### config.mk
export PLATFORM = asap7
export DESIGN_NAME = i2c_bit_engine_flat
export DESIGN_NICKNAME = d
export VERILOG_FILES = /design/src/rtl/i2c_bit_pkg.sv /design/src/rtl/i2c_bit_engine_if.sv /design/src/rtl/i2c_phase_thresholds.sv /design/src/rtl/i2c_bit_engine.sv /design/src/flat_wrapper.sv
export SDC_FILE = /design/constraint.sdc
export NUM_CORES = 1
export LEC_CHECK = 0
export CORE_ASPECT_RATIO = 1.1
export CORE_UTILIZATION = 60
export CORNER = BC
export CTS_CLUSTER_SIZE = 40
export DETAILED_ROUTE_END_ITERATION = 16
export DONT_BUFFER_PORTS = 1
export PLACE_DENSITY = 0.74
export SLEW_MARGIN = 20
export SYNTH_ARGS = -nofsm -noshare
export SYNTH_HDL_FRONTEND = slang
export SYNTH_HIERARCHICAL = 1
export SYNTH_MINIMUM_KEEP_SIZE = 0
export SYNTH_SLANG_ARGS = --single-unit
### constraint.sdc
# times in ps, capacitances in fF
create_clock -name clock_i -period 451 [get_ports clock_i]
set_clock_uncertainty 20 [all_clocks]
set_input_delay 135.3 -clock clock_i [delete_from_list [all_inputs] [get_ports clock_i]]
set_output_delay 135.3 -clock clock_i [all_outputs]
set_load 1 [all_outputs]
### src/rtl/i2c_bit_pkg.sv
// i2c_bit_pkg: shared types and constants for the I2C bit engine.
package i2c_bit_pkg;

    localparam int PHASES = 4;

    typedef enum logic [1:0] {
        CMD_START = 2'd0,
        CMD_STOP  = 2'd1,
        CMD_WRITE = 2'd2,
        CMD_READ  = 2'd3
    } cmd_t;

    typedef enum logic [2:0] {
        ST_IDLE = 3'd0,
        ST_ARM  = 3'd1,
        ST_RUN  = 3'd2,
        ST_SYNC = 3'd3,
        ST_ARM2 = 3'd4
    } bit_state_t;

endpackage

### src/rtl/i2c_bit_engine_if.sv
// i2c_bit_engine_if: command handshake from the byte controller plus the
// open-drain bus lines. The engine uses the slave modport.
interface i2c_bit_engine_if #(
    parameter int TIMER_WIDTH = 8
);
    logic                   cmd_valid_i;
    logic                   cmd_ready_o;
    logic [1:0]             cmd_i;
    logic                   data_i;
    logic [TIMER_WIDTH-1:0] quarter_i;
    logic                   done_o;
    logic                   rx_bit_o;
    logic                   arb_lost_o;
    logic                   scl_i;
    logic                   sda_i;
    logic                   scl_oe_o;
    logic                   sda_oe_o;

    modport slave (
        input  cmd_valid_i, cmd_i, data_i, quarter_i, scl_i, sda_i,
        output cmd_ready_o, done_o, rx_bit_o, arb_lost_o, scl_oe_o, sda_oe_o
    );

    modport master (
        output cmd_valid_i, cmd_i, data_i, quarter_i, scl_i, sda_i,
        input  cmd_ready_o, done_o, rx_bit_o, arb_lost_o, scl_oe_o, sda_oe_o
    );
endinterface

### src/rtl/i2c_phase_thresholds.sv
// i2c_phase_thresholds: maps a quarter period to cumulative timer thresholds
// {q, 2q, 3q, 4q} (or {q, 2q, 3q, 3q} for the second run), q = max(q_i, 1),
// saturating each to all-ones. Purely combinational.
module i2c_phase_thresholds #(
    parameter int TIMER_WIDTH = 8,
    parameter int PHASES      = 4
) (
    input  logic [TIMER_WIDTH-1:0]             q_i,
    input  logic                               run2_i,
    output logic [PHASES-1:0][TIMER_WIDTH-1:0] set_o
);
    // Two extra bits hold 4 * (2^W - 1) without wrapping.
    localparam int EW = TIMER_WIDTH + 2;

    logic [EW-1:0] q_ext;
    logic [EW-1:0] acc;

    // Running sum of q per phase; the last phase of run 2 repeats the previous sum.
    always_comb begin
        q_ext = (q_i == '0) ? EW'(1) : EW'(q_i);
        acc   = '0;
        set_o = '0;
        for (int k = 0; k < PHASES; k++) begin
            if (!(run2_i && (k == PHASES - 1))) begin
                acc = acc + q_ext;
            end
            set_o[k] = (acc[EW-1:TIMER_WIDTH] != '0) ? '1 : acc[TIMER_WIDTH-1:0];
        end
    end

endmodule

### src/rtl/i2c_bit_engine.sv
// i2c_bit_engine: executes one I2C bit command (START/STOP/WRITE/READ) by
// programming an external phase timer and stepping SCL/SDA on its expired
// flags. Define I2C_CLOCK_STRETCH_EN to wait for SCL high after release and
// finish the bit with a second timer run.
//
// state | meaning
// IDLE  | ready for a command, lines hold their last level
// ARM   | pulse timer start, flags are stale and ignored
// RUN   | phase counter advances on expired_i[phase]
// SYNC  | (stretch) wait for the bus to show SCL high
// ARM2  | (stretch) pulse timer start for the second run
module i2c_bit_engine #(
    parameter int TIMER_WIDTH = 8,
    parameter int PHASES      = 4
) (
    input  logic                               clock_i,
    input  logic                               reset_i,
    i2c_bit_engine_if.slave                    bus,
    output logic [PHASES-1:0][TIMER_WIDTH-1:0] timer_set_o,
    output logic                               timer_start_o,
    input  logic [PHASES-1:0]                  expired_i
);
    import i2c_bit_pkg::*;

    bit_state_t                         state_q, state_d;
    cmd_t                               cmd_q, cmd_d;
    logic                               data_q, data_d;
    logic [1:0]                         phase_q, phase_d;
    logic [PHASES-1:0][TIMER_WIDTH-1:0] set_q, set_d;
    logic                               scl_oe_q, scl_oe_d;
    logic                               sda_oe_q, sda_oe_d;
    logic                               done_q, done_d;
    logic                               rx_q, rx_d;
    logic                               arb_q, arb_d;

    logic [PHASES-1:0][TIMER_WIDTH-1:0] thr;
    logic [TIMER_WIDTH-1:0]             thr_q_in;
    logic                               thr_run2;
    logic [1:0]                         act;
    logic                               accept;

`ifdef I2C_CLOCK_STRETCH_EN
    logic [TIMER_WIDTH-1:0] quarter_q, quarter_d;
    logic                   run2_q, run2_d;

    // Second run reuses the quarter latched at accept; its phases shift up by one action.
    assign thr_q_in      = (state_q == ST_IDLE) ? bus.quarter_i : quarter_q;
    assign thr_run2      = (state_q != ST_IDLE);
    assign act           = run2_q ? (phase_q + 2'd1) : phase_q;
    assign timer_start_o = (state_q == ST_ARM) || (state_q == ST_ARM2);
`else
    assign thr_q_in      = bus.quarter_i;
    assign thr_run2      = 1'b0;
    assign act           = phase_q;
    assign timer_start_o = (state_q == ST_ARM);
`endif

    i2c_phase_thresholds #(
        .TIMER_WIDTH (TIMER_WIDTH),
        .PHASES      (PHASES)
    ) u_thresholds (
        .q_i    (thr_q_in),
        .run2_i (thr_run2),
        .set_o  (thr)
    );

    assign accept          = bus.cmd_valid_i && (state_q == ST_IDLE);
    assign bus.cmd_ready_o = (state_q == ST_IDLE);
    assign bus.done_o      = done_q;
    assign bus.rx_bit_o    = rx_q;
    assign bus.arb_lost_o  = arb_q;
    assign bus.scl_oe_o    = scl_oe_q;
    assign bus.sda_oe_o    = sda_oe_q;
    assign timer_set_o     = set_q;

    // Next-state and line actions; one phase action per expired flag.
    always_comb begin
        state_d  = state_q;
        cmd_d    = cmd_q;
        data_d   = data_q;
        phase_d  = phase_q;
        set_d    = set_q;
        scl_oe_d = scl_oe_q;
        sda_oe_d = sda_oe_q;
        done_d   = 1'b0;
        arb_d    = 1'b0;
        rx_d     = rx_q;
`ifdef I2C_CLOCK_STRETCH_EN
        quarter_d = quarter_q;
        run2_d    = run2_q;
`endif
        case (state_q)
            ST_IDLE: begin
                if (accept) begin
                    cmd_d   = cmd_t'(bus.cmd_i);
                    data_d  = bus.data_i;
                    set_d   = thr;
                    phase_d = '0;
                    state_d = ST_ARM;
`ifdef I2C_CLOCK_STRETCH_EN
                    quarter_d = bus.quarter_i;
                    run2_d    = 1'b0;
`endif
                    // SCL is left alone for START/STOP so a repeated start works from low SCL.
                    case (cmd_t'(bus.cmd_i))
                        CMD_START: sda_oe_d = 1'b0;
                        CMD_STOP:  sda_oe_d = 1'b1;
                        CMD_WRITE: begin
                            scl_oe_d = 1'b1;
                            sda_oe_d = !bus.data_i;
                        end
                        default: begin
                            scl_oe_d = 1'b1;
                            sda_oe_d = 1'b0;
                        end
                    endcase
                end
            end
            ST_ARM: state_d = ST_RUN;
            ST_RUN: begin
                if (expired_i[phase_q]) begin
                    phase_d = phase_q + 2'd1;
                    case (act)
                        2'd0: begin
                            scl_oe_d = 1'b0;
`ifdef I2C_CLOCK_STRETCH_EN
                            state_d  = ST_SYNC;
`endif
                        end
                        2'd1: begin
                            case (cmd_q)
                                CMD_START: sda_oe_d = 1'b1;
                                CMD_STOP:  sda_oe_d = 1'b0;
                                CMD_READ:  rx_d     = bus.sda_i;
                                default: begin
                                    // Released SDA seen low: another master owns the bus.
                                    if (data_q && !bus.sda_i) begin
                                        scl_oe_d = 1'b0;
                                        sda_oe_d = 1'b0;
                                        done_d   = 1'b1;
                                        arb_d    = 1'b1;
                                        state_d  = ST_IDLE;
                                    end
                                end
                            endcase
                        end
                        2'd2: begin
                            if (cmd_q != CMD_STOP) begin
                                scl_oe_d = 1'b1;
                            end
                        end
                        default: begin
                            done_d  = 1'b1;
                            state_d = ST_IDLE;
                        end
                    endcase
                end
            end
`ifdef I2C_CLOCK_STRETCH_EN
            ST_SYNC: begin
                if (bus.scl_i) begin
                    set_d   = thr;
                    phase_d = '0;
                    run2_d  = 1'b1;
                    state_d = ST_ARM2;
                end
            end
            ST_ARM2: state_d = ST_RUN;
`endif
            default: state_d = ST_IDLE;
        endcase
    end

    // State and output registers with synchronous reset.
    always_ff @(posedge clock_i) begin
        if (reset_i) begin
            state_q  <= ST_IDLE;
            cmd_q    <= CMD_START;
            data_q   <= 1'b0;
            phase_q  <= '0;
            set_q    <= '0;
            scl_oe_q <= 1'b0;
            sda_oe_q <= 1'b0;
            done_q   <= 1'b0;
            rx_q     <= 1'b0;
            arb_q    <= 1'b0;
`ifdef I2C_CLOCK_STRETCH_EN
            quarter_q <= '0;
            run2_q    <= 1'b0;
`endif
        end else begin
            state_q  <= state_d;
            cmd_q    <= cmd_d;
            data_q   <= data_d;
            phase_q  <= phase_d;
            set_q    <= set_d;
            scl_oe_q <= scl_oe_d;
            sda_oe_q <= sda_oe_d;
            done_q   <= done_d;
            rx_q     <= rx_d;
            arb_q    <= arb_d;
`ifdef I2C_CLOCK_STRETCH_EN
            quarter_q <= quarter_d;
            run2_q    <= run2_d;
`endif
        end
    end

endmodule

### src/flat_wrapper.sv
// flat-port wrapper written by rule: the top's interface ports become plain ports
module i2c_bit_engine_flat import i2c_bit_pkg::*;
#(
    parameter int TIMER_WIDTH = 8,
    parameter int PHASES      = 4
)
  (clock_i, reset_i, timer_set_o, timer_start_o, expired_i, bus_cmd_valid_i, bus_cmd_i, bus_data_i, bus_quarter_i, bus_scl_i, bus_sda_i, bus_cmd_ready_o, bus_done_o, bus_rx_bit_o, bus_arb_lost_o, bus_scl_oe_o, bus_sda_oe_o);
  i2c_bit_engine_if #(.TIMER_WIDTH(TIMER_WIDTH)) bus_i ();
  input  logic clock_i;
  input  logic reset_i;
  output logic [PHASES-1:0][TIMER_WIDTH-1:0] timer_set_o;
  output logic timer_start_o;
  input  logic [PHASES-1:0] expired_i;
  input wire logic [$bits(bus_i.cmd_valid_i)-1:0] bus_cmd_valid_i;
  input wire logic [$bits(bus_i.cmd_i)-1:0] bus_cmd_i;
  input wire logic [$bits(bus_i.data_i)-1:0] bus_data_i;
  input wire logic [$bits(bus_i.quarter_i)-1:0] bus_quarter_i;
  input wire logic [$bits(bus_i.scl_i)-1:0] bus_scl_i;
  input wire logic [$bits(bus_i.sda_i)-1:0] bus_sda_i;
  output wire logic [$bits(bus_i.cmd_ready_o)-1:0] bus_cmd_ready_o;
  output wire logic [$bits(bus_i.done_o)-1:0] bus_done_o;
  output wire logic [$bits(bus_i.rx_bit_o)-1:0] bus_rx_bit_o;
  output wire logic [$bits(bus_i.arb_lost_o)-1:0] bus_arb_lost_o;
  output wire logic [$bits(bus_i.scl_oe_o)-1:0] bus_scl_oe_o;
  output wire logic [$bits(bus_i.sda_oe_o)-1:0] bus_sda_oe_o;
  assign bus_i.cmd_valid_i = bus_cmd_valid_i;
  assign bus_i.cmd_i = bus_cmd_i;
  assign bus_i.data_i = bus_data_i;
  assign bus_i.quarter_i = bus_quarter_i;
  assign bus_i.scl_i = bus_scl_i;
  assign bus_i.sda_i = bus_sda_i;
  assign bus_cmd_ready_o = bus_i.cmd_ready_o;
  assign bus_done_o = bus_i.done_o;
  assign bus_rx_bit_o = bus_i.rx_bit_o;
  assign bus_arb_lost_o = bus_i.arb_lost_o;
  assign bus_scl_oe_o = bus_i.scl_oe_o;
  assign bus_sda_oe_o = bus_i.sda_oe_o;
  i2c_bit_engine #(.TIMER_WIDTH(TIMER_WIDTH), .PHASES(PHASES)) u_core (.clock_i(clock_i), .reset_i(reset_i), .bus(bus_i), .timer_set_o(timer_set_o), .timer_start_o(timer_start_o), .expired_i(expired_i));
endmodule
## Word level (Yosys, flattened, before mapping)

Cells that the tools add are included.

| storage, ports and cells | value |
|---|---|
| flip-flop bits (word level) | 45 |
| input port bits | 20 |
| output and inout port bits | 39 |
| logic and storage cells | 99 |

| operators by class | value |
|---|---|
| equality and inequality tests | 20 |
| order comparisons | 1 |
| add/sub/neg operators | 4 |
| multiplexer cells | 33 |
| reduce and logical (&&, ||, !) cells | 25 |
| bitwise operators | 3 |

Operators with widths:

| operator | number |
|---|---|
| $mux 8 | 5 |
| $mux 1 | 12 |
| $mux 3 | 4 |
| $add 10x8->10 | 1 |
| $add 9x8->10 | 1 |
| $add 8x8->9 | 1 |
| $pmux 3 s3 | 1 |
| $logic_not 8->1 | 1 |
| $ne 2x2->1 const B | 4 |
| $ne 4x3->1 const B | 2 |
| $pmux 1 s2 | 4 |
| $reduce_and 8->1 | 1 |
| $reduce_bool 2->1 | 4 |
| $eq 2x1->1 const B | 3 |
| $eq 2x2->1 const B | 3 |
| $logic_not 2->1 | 3 |
| $ne 2x1->1 const B | 3 |
| $ne 3x2->1 const B | 2 |
| $pmux 1 s3 | 2 |
| $pmux 3 s2 | 1 |
| $reduce_and 6->1 | 1 |
| $reduce_or 3->1 | 2 |
| $reduce_and 5->1 | 1 |
| $mux 2 | 2 |
| other kinds (17) | 22 |

## Logic depth before layout (Yosys ltp)

Gate-level depths: netlist (run 1).

| logic depth | value |
|---|---|
| depth after elaboration | 7 |
| mapped depth | 7 |
| mapped depth without buffers | 5 |

## Modules after synthesis

The synthesis (run 1) kept the hierarchy.

By module, submodules not included:

| module | seq. area each (um^2) | cells each | area an instance (um^2) | times used |
|---|---|---|---|---|
| i2c_bit_engine | 12.830 | 231 | 28.825 | 1 |
| i2c_phase_thresholds | 0.000 | 93 | 9.098 | 1 |

## Least setup slack after synthesis (run 1)

No wires, ideal clock.

| timing | value |
|---|---|
| path kind | input-to-reg |
| start | input port bus_quarter_i[6] |
| end | register u_core.set_q (netlist bit u_core/timer_set_o[31]) |
| data required time | 420.9 ps |
| data arrival time | 257.9 ps |
| setup time | 10.1 ps |
| slack | 163.0 ps |
| cell stages on the path | 7 |
| buffers on the path | 2 |
| cells stage by stage | BUFx3 -> OR2x2 -> BUFx6f -> INVx1 -> AO32x1 -> OR5x1 -> OA211x2 |

RTL lines:

| element | line | text |
|---|---|---|
| from (decl) | flat_wrapper.sv:17 | `input wire logic [$bits(bus_i.quarter_i)-1:0] bus_quarter_i;` |
| to (signal assigned) | i2c_bit_engine.sv:196 | `set_q <= set_d;` |
| to (decl) | i2c_bit_engine.sv:29 | `logic [PHASES-1:0][TIMER_WIDTH-1:0] set_q, set_d;` |

## Worst setup path in the final report (run 1)

| timing | value |
|---|---|
| start | register u_core.state_q[1] |
| end | output port bus_cmd_ready_o |

| on the way | value |
|---|---|
| word-level cells in the longest chain between the ends | 1 |

RTL lines:

| element | line | text |
|---|---|---|
| from (decl) | i2c_bit_engine.sv:25 | `bit_state_t state_q, state_d;` |
| from (signal assigned) | i2c_bit_engine.sv:192 | `state_q <= state_d;` |
| $logic_not 3->1 | i2c_bit_engine.sv:68 | `assign bus.cmd_ready_o = (state_q == ST_IDLE);` |
| to (decl) | flat_wrapper.sv:20 | `output wire logic [$bits(bus_i.cmd_ready_o)-1:0] bus_cmd_ready_o;` |

No other way between the ends.

==> results_dict.tcl, run 1 <==
set metrics [dict create \
    grt_pass1_wl_mm 1.15 \
    core_um2 60.8 \
    r2r_cells 4 \
    max_cap_violations 0 \
    n_antenna_cell 0 \
    critPathMaxFanout 37 \
    first_pass_iters 4 \
    io_buffers 0 \
    final_antenna_net_count 0 \
    path_clk_slew_ps 30 \
    wirelength_um 723 \
    ioPinCount 59 \
    synth_ff_type "DFFHQNx1" \
    drc 0 \
    start_util 0.624 \
    area_growth_pct -0.808 \
    ys_seq_area_frac 0.338 \
    cts_buffers 5 \
    critical_path_class "register to output pin" \
    power.density_mw_per_mm2 8910 \
    post-dp-hpwl_um 501 \
    die_w_um 9.58 \
    whs_path_depth 1 \
    fin_crit_ps 292 \
    utilization 0.619 \
    syn_inst 324 \
    cts_root_buf "BUFx2" \
    synth_area_per_cell_um2 0.117 \
    stdcell_area_um2 37.6 \
    final_nets 319 \
    synth_cell_types 39 \
    status "complete, no violations" \
    tightestPinTransition_ps 165 \
    m2_length_um 278 \
    rsz0062_at_grt "false" \
    place_congestion 0.553 \
    clock_sinks 44 \
    startpoint_type "register" \
    ir_drop_uv 2140 \
    hold_viol 0 \
    fmax_mhz 3430 \
    netlist_area_um2 37.9 \
    vias 2651 \
    fin_setup_tns_ps 0 \
    wl_m4_um 85 \
    groute.usage.overall 0.0896 \
    min_to "u_core/bus.scl_oe_o" \
    crit_path_top_delay_cell "DFFHQNx1" \
    end_kind "output pin" \
    die_h_um 10.3 \
    total_power_mw 0.335 \
    drt-wirelength-per-cell_um 2.01 \
    hold_class "register to register" \
    synth_warnings 34 \
    first_global_vias 2380 \
    rows 30 \
    r2r-end "u_core/timer_set_o[24]" \
    slew_headroom 0.486 \
    reg2reg_setup_slack_ps 199 \
    crit_buf_inv 0 \
    final_max_slew_viol_count 0 \
    final_common_cell "INVx1" \
    cts_hold_buf 0 \
    slowest_delay_ps 54 \
    required_ps 296 \
    final_cell_mix "INVx1, AO21x1, DFFHQNx1" \
    cts_tree "built" \
    initialDrtViolationCount 73 \
    whs_ps 23.7 \
    insertion_delay_ps 40 \
    die-area_um2 99.0 \
    placed_area_um2 36.9 \
    path_delay_family "flip-flops" \
    r2r-start "u_core/state_q[1]" \
    grt_overflow_total 0 \
    grt_max_degree 41 \
    wl_m3_um 332 \
    ys_ff_latch 44 \
    p_leak_nw 21.7 \
    final.period_utilization 0.647 \
    path_cells "AND2x4" \
    cts_resized 0 \
    min_from "u_core/bus.scl_oe_o" \
    cts_setup_buffers 0 \
    cp.arrival_ps 137 \
    drive_above_1_share 0.317 \
    synthArstFlopShare 0 \
    vias_per_cell 7.36 \
    cts.path.max_buffers 2 \
    finalSetupViolCount 0 \
    cts_max_level 2 \
]
sequential cells by signal (all words and copies together), names as in the netlist:
signal	count
u_core/bus.rx_bit_o	1
u_core/bus.scl_oe_o	1
u_core/bus.arb_lost_o	1
u_core/act	2
u_core/cmd_q	2
u_core/data_q	1
u_core/bus.sda_oe_o	1
u_core/timer_set_o	32
u_core/bus.done_o	1
u_core/state_q	2
metal layers:
layer  vias up  track usage  share of wire
M1        1044            -              -
M2        1402        0.205           0.38
M3         176        0.173           0.46
M4          29       0.0370           0.12
M5           0       0.0223          0.036
M6           0            0              0
M7           -            0              0
stage by stage:
| stage | instances | setup WS (ps) |
|---|---|---|
| final | 360 | 159 |
| after floorplan | 325 | 163 |
| after global routing | 360 | 154 |
| after global placement | 352 | 153 |
| after detailed placement | 352 | 157 |
| after CTS | 360 | 160 |
synthesized netlist by cell type, types with 2 or more instances:
master | count | area share
BUFx3 | 4 | 0.0092
NAND2x1 | 10 | 0.023
OR5x1 | 4 | 0.012
OR4x1 | 2 | 0.0054
AO221x1 | 2 | 0.0077
XNOR2x2 | 2 | 0.0085
DFFHQNx1 | 44 | 0.34
BUFx2 | 24 | 0.046
BUFx6f | 5 | 0.019
OA21x2 | 11 | 0.030
AO21x1 | 46 | 0.11
AOI21x1 | 5 | 0.015
OR2x4 | 2 | 0.0062
AO211x2 | 2 | 0.012
OR2x2 | 11 | 0.025
OR3x1 | 12 | 0.028
AND2x2 | 9 | 0.021
OAI21x1 | 5 | 0.015
OA211x2 | 41 | 0.13
NOR2x1 | 3 | 0.0069
AND3x1 | 6 | 0.014
INVx1 | 57 | 0.066
how the worst max path moves through the flow:
| stage | start | to | slack [ps] | depth (start not counted) |
|---|---|---|---|---|
| final | u_core/state_q[1] | bus_cmd_ready_o | 159 | 1 |
| after global routing | u_core/state_q[1] | bus_cmd_ready_o | 154 | 1 |
| after CTS | u_core/state_q[1] | bus_cmd_ready_o | 160 | 1 |
| after detailed placement | bus_quarter_i[4] | u_core/timer_set_o[31] | 157 | 5 |
| after global placement | bus_cmd_valid_i | u_core/data_q | 153 | 4 |
| after floorplan | bus_quarter_i[6] | u_core/timer_set_o[31] | 163 | 7 |
area by class of cell:
cell class              instances  area, um^2
fillers                       363        23.2
multi-input cells             188        19.6
flip-flops and latches         44        12.8
inverters                      57        2.49
well taps                      60        1.75
clock buffers                   7       0.671
repair buffers                  1      0.0875
tie cells                       2      0.0875
clock inverters                 1      0.0729
cell families after synthesis:
group                  Yosys count  synth area share
AO/OA/AOI/OAI                  118             0.337
buffers and inverters           91             0.143
AND/OR/NAND/NOR                 67             0.168
flip-flops                      44             0.338
XOR/XNOR                         3            0.0127
other                            1           0.00115
power by group:
part / switching, mW / internal, mW
registers: 0.00564 / 0.163
clock network: 0.0498 / 0.0343
logic: 0.0398 / 0.0426
(Power assumes the default switching activity.)
==> run 2: changes to the inputs <==
==> constraint.sdc (replaced) <==
# times in ps, capacitances in fF
create_clock -name clock_i -period 276 [get_ports clock_i]
set_clock_uncertainty 20 [all_clocks]
set_input_delay 82.8 -clock clock_i [delete_from_list [all_inputs] [get_ports clock_i]]
set_output_delay 82.8 -clock clock_i [all_outputs]
set_load 1 [all_outputs]
==> run 2 against run 1 <==
Against the previous run:
- critical path depth increased by 1
- global-route usage decreased by 0.10 points
- non-clock buffer count increased by 3
- worst setup slack got worse by 150 ps
- power increased by 87%
- largest cell class unchanged
- critical endpoint unchanged
- clock-buffer cell count increased by 1
- worst hold slack got worse by 12 ps
- register-to-register slack got worse by 140 ps
- first-iteration DRC count increased by 26%
- routed wire length decreased by 1.1%
- final area increased by 2.5%
- die area unchanged
==> results_dict.tcl, run 2 (same netlist as run 1, synthesis figures left out) <==
set metrics [dict create \
    status "complete, no violations" \
    rsz0062_at_grt "false" \
    fin_setup_tns_ps 0 \
    largest_register_ffs 32 \
    hold_viol 0 \
    cts_max_level 2 \
    min_from "reset_i" \
    die_h_um 10.3 \
    post-dp-hpwl_um 513 \
    fillers 366 \
    drc 0 \
    first_pass_iters 4 \
    reg2reg_setup_slack_ps 61 \
    slowest_delay_ps 54 \
    power_frac_seq 0.439 \
    startpoint_type "register" \
    r2r_cells 4 \
    final.period_utilization 0.952 \
    core_um2 60.8 \
    cellInternalPower_mw 0.468 \
    rows 30 \
    wirelength_um 715 \
    final_cell_mix "INVx1, AO21x1, DFFHQNx1" \
    cts_resized 0 \
    cts_tree "built" \
    cts_root_buf "BUFx2" \
    grt_max_degree 41 \
    hold_class "input pin to register" \
    groute.usage.overall 0.0886 \
    place_congestion 0.546 \
    r2r-end "u_core/timer_set_o[23]" \
    grt_pass1_wl_mm 1.14 \
    crit_path_top_delay_cell "DFFHQNx1" \
    cts_hold_buf 0 \
    wl_m4_um 86 \
    path_clk_slew_ps 32 \
    pwr-share-clk 0.343 \
    critical_path_class "register to output pin" \
    end_kind "output pin" \
    worst_slack_ps 13.2 \
    tightestPinTransition_ps 88.9 \
    grt_overflow_total 0 \
    m2_length_um 272 \
    max_cap_violations 0 \
    fin_crit_ps 263 \
    multi_input_area_um2 19.6 \
    register_area_um2 12.8 \
    initialDrtViolationCount 92 \
    critPathMaxFanout 20 \
    comb_power_share 0.219 \
    whs_path_depth 1 \
    switching_share 0.255 \
    insertion_delay_ps 41 \
    cts.path.max_buffers 2 \
    power.density_mw_per_mm2 16300 \
    first_global_vias 2442 \
    switching_power_mw 0.161 \
    post-place-ws_ps 37.2 \
    final_nets 322 \
    die-area_um2 99.0 \
    crit_buf_inv 1 \
    final_common_cell "INVx1" \
    cp.arrival_ps 160 \
    start_util 0.624 \
    p_leak_nw 22.7 \
    io_buffers 0 \
    required_ps 173 \
    ioPinCount 59 \
    min_to "u_core/act[1]" \
    path_delay_family "flip-flops" \
    area_growth_pct 1.65 \
    final_antenna_net_count 0 \
    r2r-start "u_core/state_q[1]" \
    die_w_um 9.58 \
    vias_per_cell 7.22 \
    whs_ps 11.9 \
    finalSetupViolCount 0 \
    slew_headroom 0.722 \
    n_antenna_cell 0 \
    final_max_slew_viol_count 0 \
    ir_drop_uv 4440 \
    wl_m3_um 324 \
    cts_buffers 5 \
    clock_sinks 44 \
    drive_above_1_share 0.323 \
    fmax_mhz 3800 \
    vias 2620 \
    path_cells "AND2x4 -> BUFx3" \
    routed.top_layer "M5" \
    drt-wirelength-per-cell_um 1.97 \
    cts_setup_buffers 0 \
]
run 2: cell count changes in the layout (fill, tap and decap cells not counted), sizes merged:
cell  previous run  this run
BUF              8        12
INV             58        57
run 2: power by group through the flow:
stage | Combinational, mW | Clock, mW | Sequential (mW)
CTS | 0.137 | 0.217 | 0.276
floorplan | 0.143 | 0 | 0.284
finish | 0.137 | 0.215 | 0.276
global placement | 0.136 | 0 | 0.285
global route | 0.144 | 0.223 | 0.277
detailed placement | 0.137 | 0 | 0.285
run 2: through the flow:
step           total power [mW]  std cells   util  cell area [um^2]
3_3_place_gp              0.421        355  0.612              37.2
5_1_grt                   0.644        363  0.634              38.5
2_1_floorplan             0.426        325      -              38.0
3_5_place_dp              0.422        355  0.612              37.2
6_report                  0.629        363  0.634              38.5
4_1_cts                   0.630        363  0.634              38.5
run 2: layer usage:
layer	vias up	global-route usage
M3	141	0.166
M6	0	0
M7	-	0
M4	38	0.0412
M5	0	0.0260
M2	1391	0.202
M1	1050	-
run 2: area by class of cell:
cell class	count	share of cell area
clock buffer	8	0.0352
inverter	57	0.0647
multi-input combinational	188	0.509
sequential	44	0.333
tap	60	0.0454
tie	2	0.00227
timing repair buffer	4	0.0106
run 2: worst reg2reg max path, stage by stage (launching register included):
cell	delay (ps)
DFFHQNx1	54
AND2x4	31
NAND2x1	47
BUFx3	33
OA211x2	22
run 2: worst max path at each step:
stage	end	startpoint	cells past startpoint	slack (ps)
global route	bus_cmd_ready_o	u_core/state_q[1]	2	7
CTS	bus_cmd_ready_o	u_core/state_q[1]	2	15
finish	bus_cmd_ready_o	u_core/state_q[1]	2	13
global placement	u_core/timer_set_o[31]	bus_quarter_i[4]	5	38
floorplan	u_core/timer_set_o[31]	bus_quarter_i[6]	7	40
detailed placement	u_core/timer_set_o[31]	bus_quarter_i[4]	5	37
==> run 3: changes to the inputs <==
--- a/config.mk
+++ b/config.mk
@@ -5,13 +5,15 @@
 export SDC_FILE = /design/constraint.sdc
 export NUM_CORES = 1
 export LEC_CHECK = 0
+export CELL_PAD_IN_SITES_DETAIL_PLACEMENT = 1
+export CELL_PAD_IN_SITES_GLOBAL_PLACEMENT = 2
 export CORE_ASPECT_RATIO = 1.1
-export CORE_UTILIZATION = 60
+export CORE_UTILIZATION = 39
 export CORNER = BC
 export CTS_CLUSTER_SIZE = 40
 export DETAILED_ROUTE_END_ITERATION = 16
 export DONT_BUFFER_PORTS = 1
-export PLACE_DENSITY = 0.74
+export PLACE_DENSITY = 0.77
 export SLEW_MARGIN = 20
 export SYNTH_ARGS = -nofsm -noshare
 export SYNTH_HDL_FRONTEND = slang
==> run 3 against run 2 <==
Against the previous run:
- sequential power about the same
- critical path depth unchanged
- register-to-register slack worse by 2 ps
- non-clock buffer count fell by 1
- maximum frequency up 12%
- clock-buffer cell count decreased by 1
- first-iteration DRC count is 9.8% lower
- final area down 0.95%
- worst setup slack better by 29 ps
- global-route usage down 1.6 points
- largest power group unchanged
- highest routed layer unchanged
==> results_dict.tcl, run 3 (same netlist as run 1, synthesis figures left out) <==
set metrics [dict create \
    status "complete, no violations" \
    rsz0062_at_grt "false" \
    vias 2686 \
    n_antenna_cell 0 \
    cts_tree "built" \
    cts_buffers 5 \
    whs_ps 11.7 \
    max_cap_violations 0 \
    post-place-ws_ps 36.0 \
    grt_max_degree 41 \
    final_nets 321 \
    path_cells "INVx1 -> AND2x2" \
    wl_m4_um 86 \
    grt_pass1_wl_mm 1.30 \
    wirelength_um 847 \
    cts_setup_buffers 0 \
    fillers 618 \
    grt_overflow_total 0 \
    worst_slack_ps 42.2 \
    cts_hold_buf 0 \
    die-area_um2 141 \
    die_h_um 12.3 \
    critPathMaxFanout 5 \
    placed_area_um2 37.5 \
    fin_setup_tns_ps 0 \
    stdcell_area_um2 38.2 \
    fin_crit_ps 234 \
    first_global_vias 2477 \
    stdcell_count 377 \
    ir_drop_uv 3530 \
    hold_viol 0 \
    die_w_um 11.4 \
    finalSetupViolCount 0 \
    startpoint_type "register" \
    final_cell_mix "INVx1, AO21x1, DFFHQNx1" \
    drc 0 \
    groute.usage.overall 0.0723 \
    cts_max_level 2 \
    final_common_cell "INVx1" \
    tightestPinTransition_ps 73.4 \
    dp.cells 370 \
    crit_path_top_delay_cell "DFFHQNx1" \
    end_kind "output pin" \
    ioPinCount 59 \
    routed.top_layer "M5" \
    critical_path_class "register to output pin" \
    cp.arrival_ps 131 \
    post-dp-hpwl_um 578 \
    cts_resized 0 \
    cts.path.max_buffers 2 \
    final_antenna_net_count 0 \
    rows 38 \
    hold_class "input pin to register" \
    drt-wirelength-per-cell_um 2.25 \
    drive_above_1_share 0.319 \
    clock_sinks 44 \
    path_clk_slew_ps 29 \
    start_util 0.396 \
    core_um2 95.8 \
    largest_register_ffs 32 \
    wl_m3_um 362 \
    required_ps 173 \
    m2_length_um 373 \
    place_congestion 0.521 \
    slew_headroom 0.771 \
    slowest_delay_ps 52 \
    area_growth_pct 0.691 \
    final.period_utilization 0.847 \
    io_buffers 0 \
    final_max_slew_viol_count 0 \
    initialDrtViolationCount 83 \
    fmax_mhz 4280 \
    first_pass_iters 2 \
    total_power_mw 0.546 \
    vias_per_cell 7.12 \
    power.density_mw_per_mm2 14300 \
    p_leak_nw 21.8 \
    utilization 0.398 \
    cts_root_buf "BUFx2" \
    insertion_delay_ps 40 \
]
-- run 3: cell types whose count changed in the layout (fill, tap and decap cells not counted) --
cell	before	now
BUFx24	2	0
BUFx2	5	6
BUFx4f	1	0
BUFx6f	1	0
BUFx12	0	1
-- run 3: critical path: cells and delay by family, from the launching register on --
kind,cells,cell delay (ps)
buffers and inverters,1,18
and+or+nand+nor,1,20
DFF,1,52
-- run 3: worst paths after layout --
path,startpoint,endpoint,slack (ps),cells past startpoint
worst max-delay path,u_core/state_q[0],timer_start_o,42,2
worst max register to register,u_core/state_q[1],u_core/timer_set_o[27],60,4
worst min-delay path,reset_i,u_core/act[1],12,1
worst min register to register,u_core/bus.scl_oe_o,u_core/bus.scl_oe_o,24,1
-- run 3: cell type report --
class	count	area (um^2)	share of cell area
clock buffers	7	0.671	0.0176
inverters	57	2.49	0.0653
multi-input cells	188	19.6	0.514
flip-flops and latches	44	12.8	0.336
well taps	76	2.22	0.0580
tie cells	2	0.0875	0.00229
repair buffers	3	0.262	0.00687
-- run 3: where the power goes --
part | internal (mW) | total (mW) | switching [mW] | leakage [nW]
Sequential | 0.267 | 0.276 | 0.00938 | 7.08
Combinational | 0.0700 | 0.137 | 0.0671 | 14.2
Clock | 0.0539 | 0.133 | 0.0789 | 0.489
Total | 0.390 | 0.546 | 0.155 | 21.8
-- run 3: metal layers --
metal  global-route usage  vias to the layer above
M7                      0                        -
M6                      0                        0
M5                 0.0181                        0
M4                 0.0357                       30
M3                  0.131                      135
M2                  0.169                     1474
M1                      -                     1047
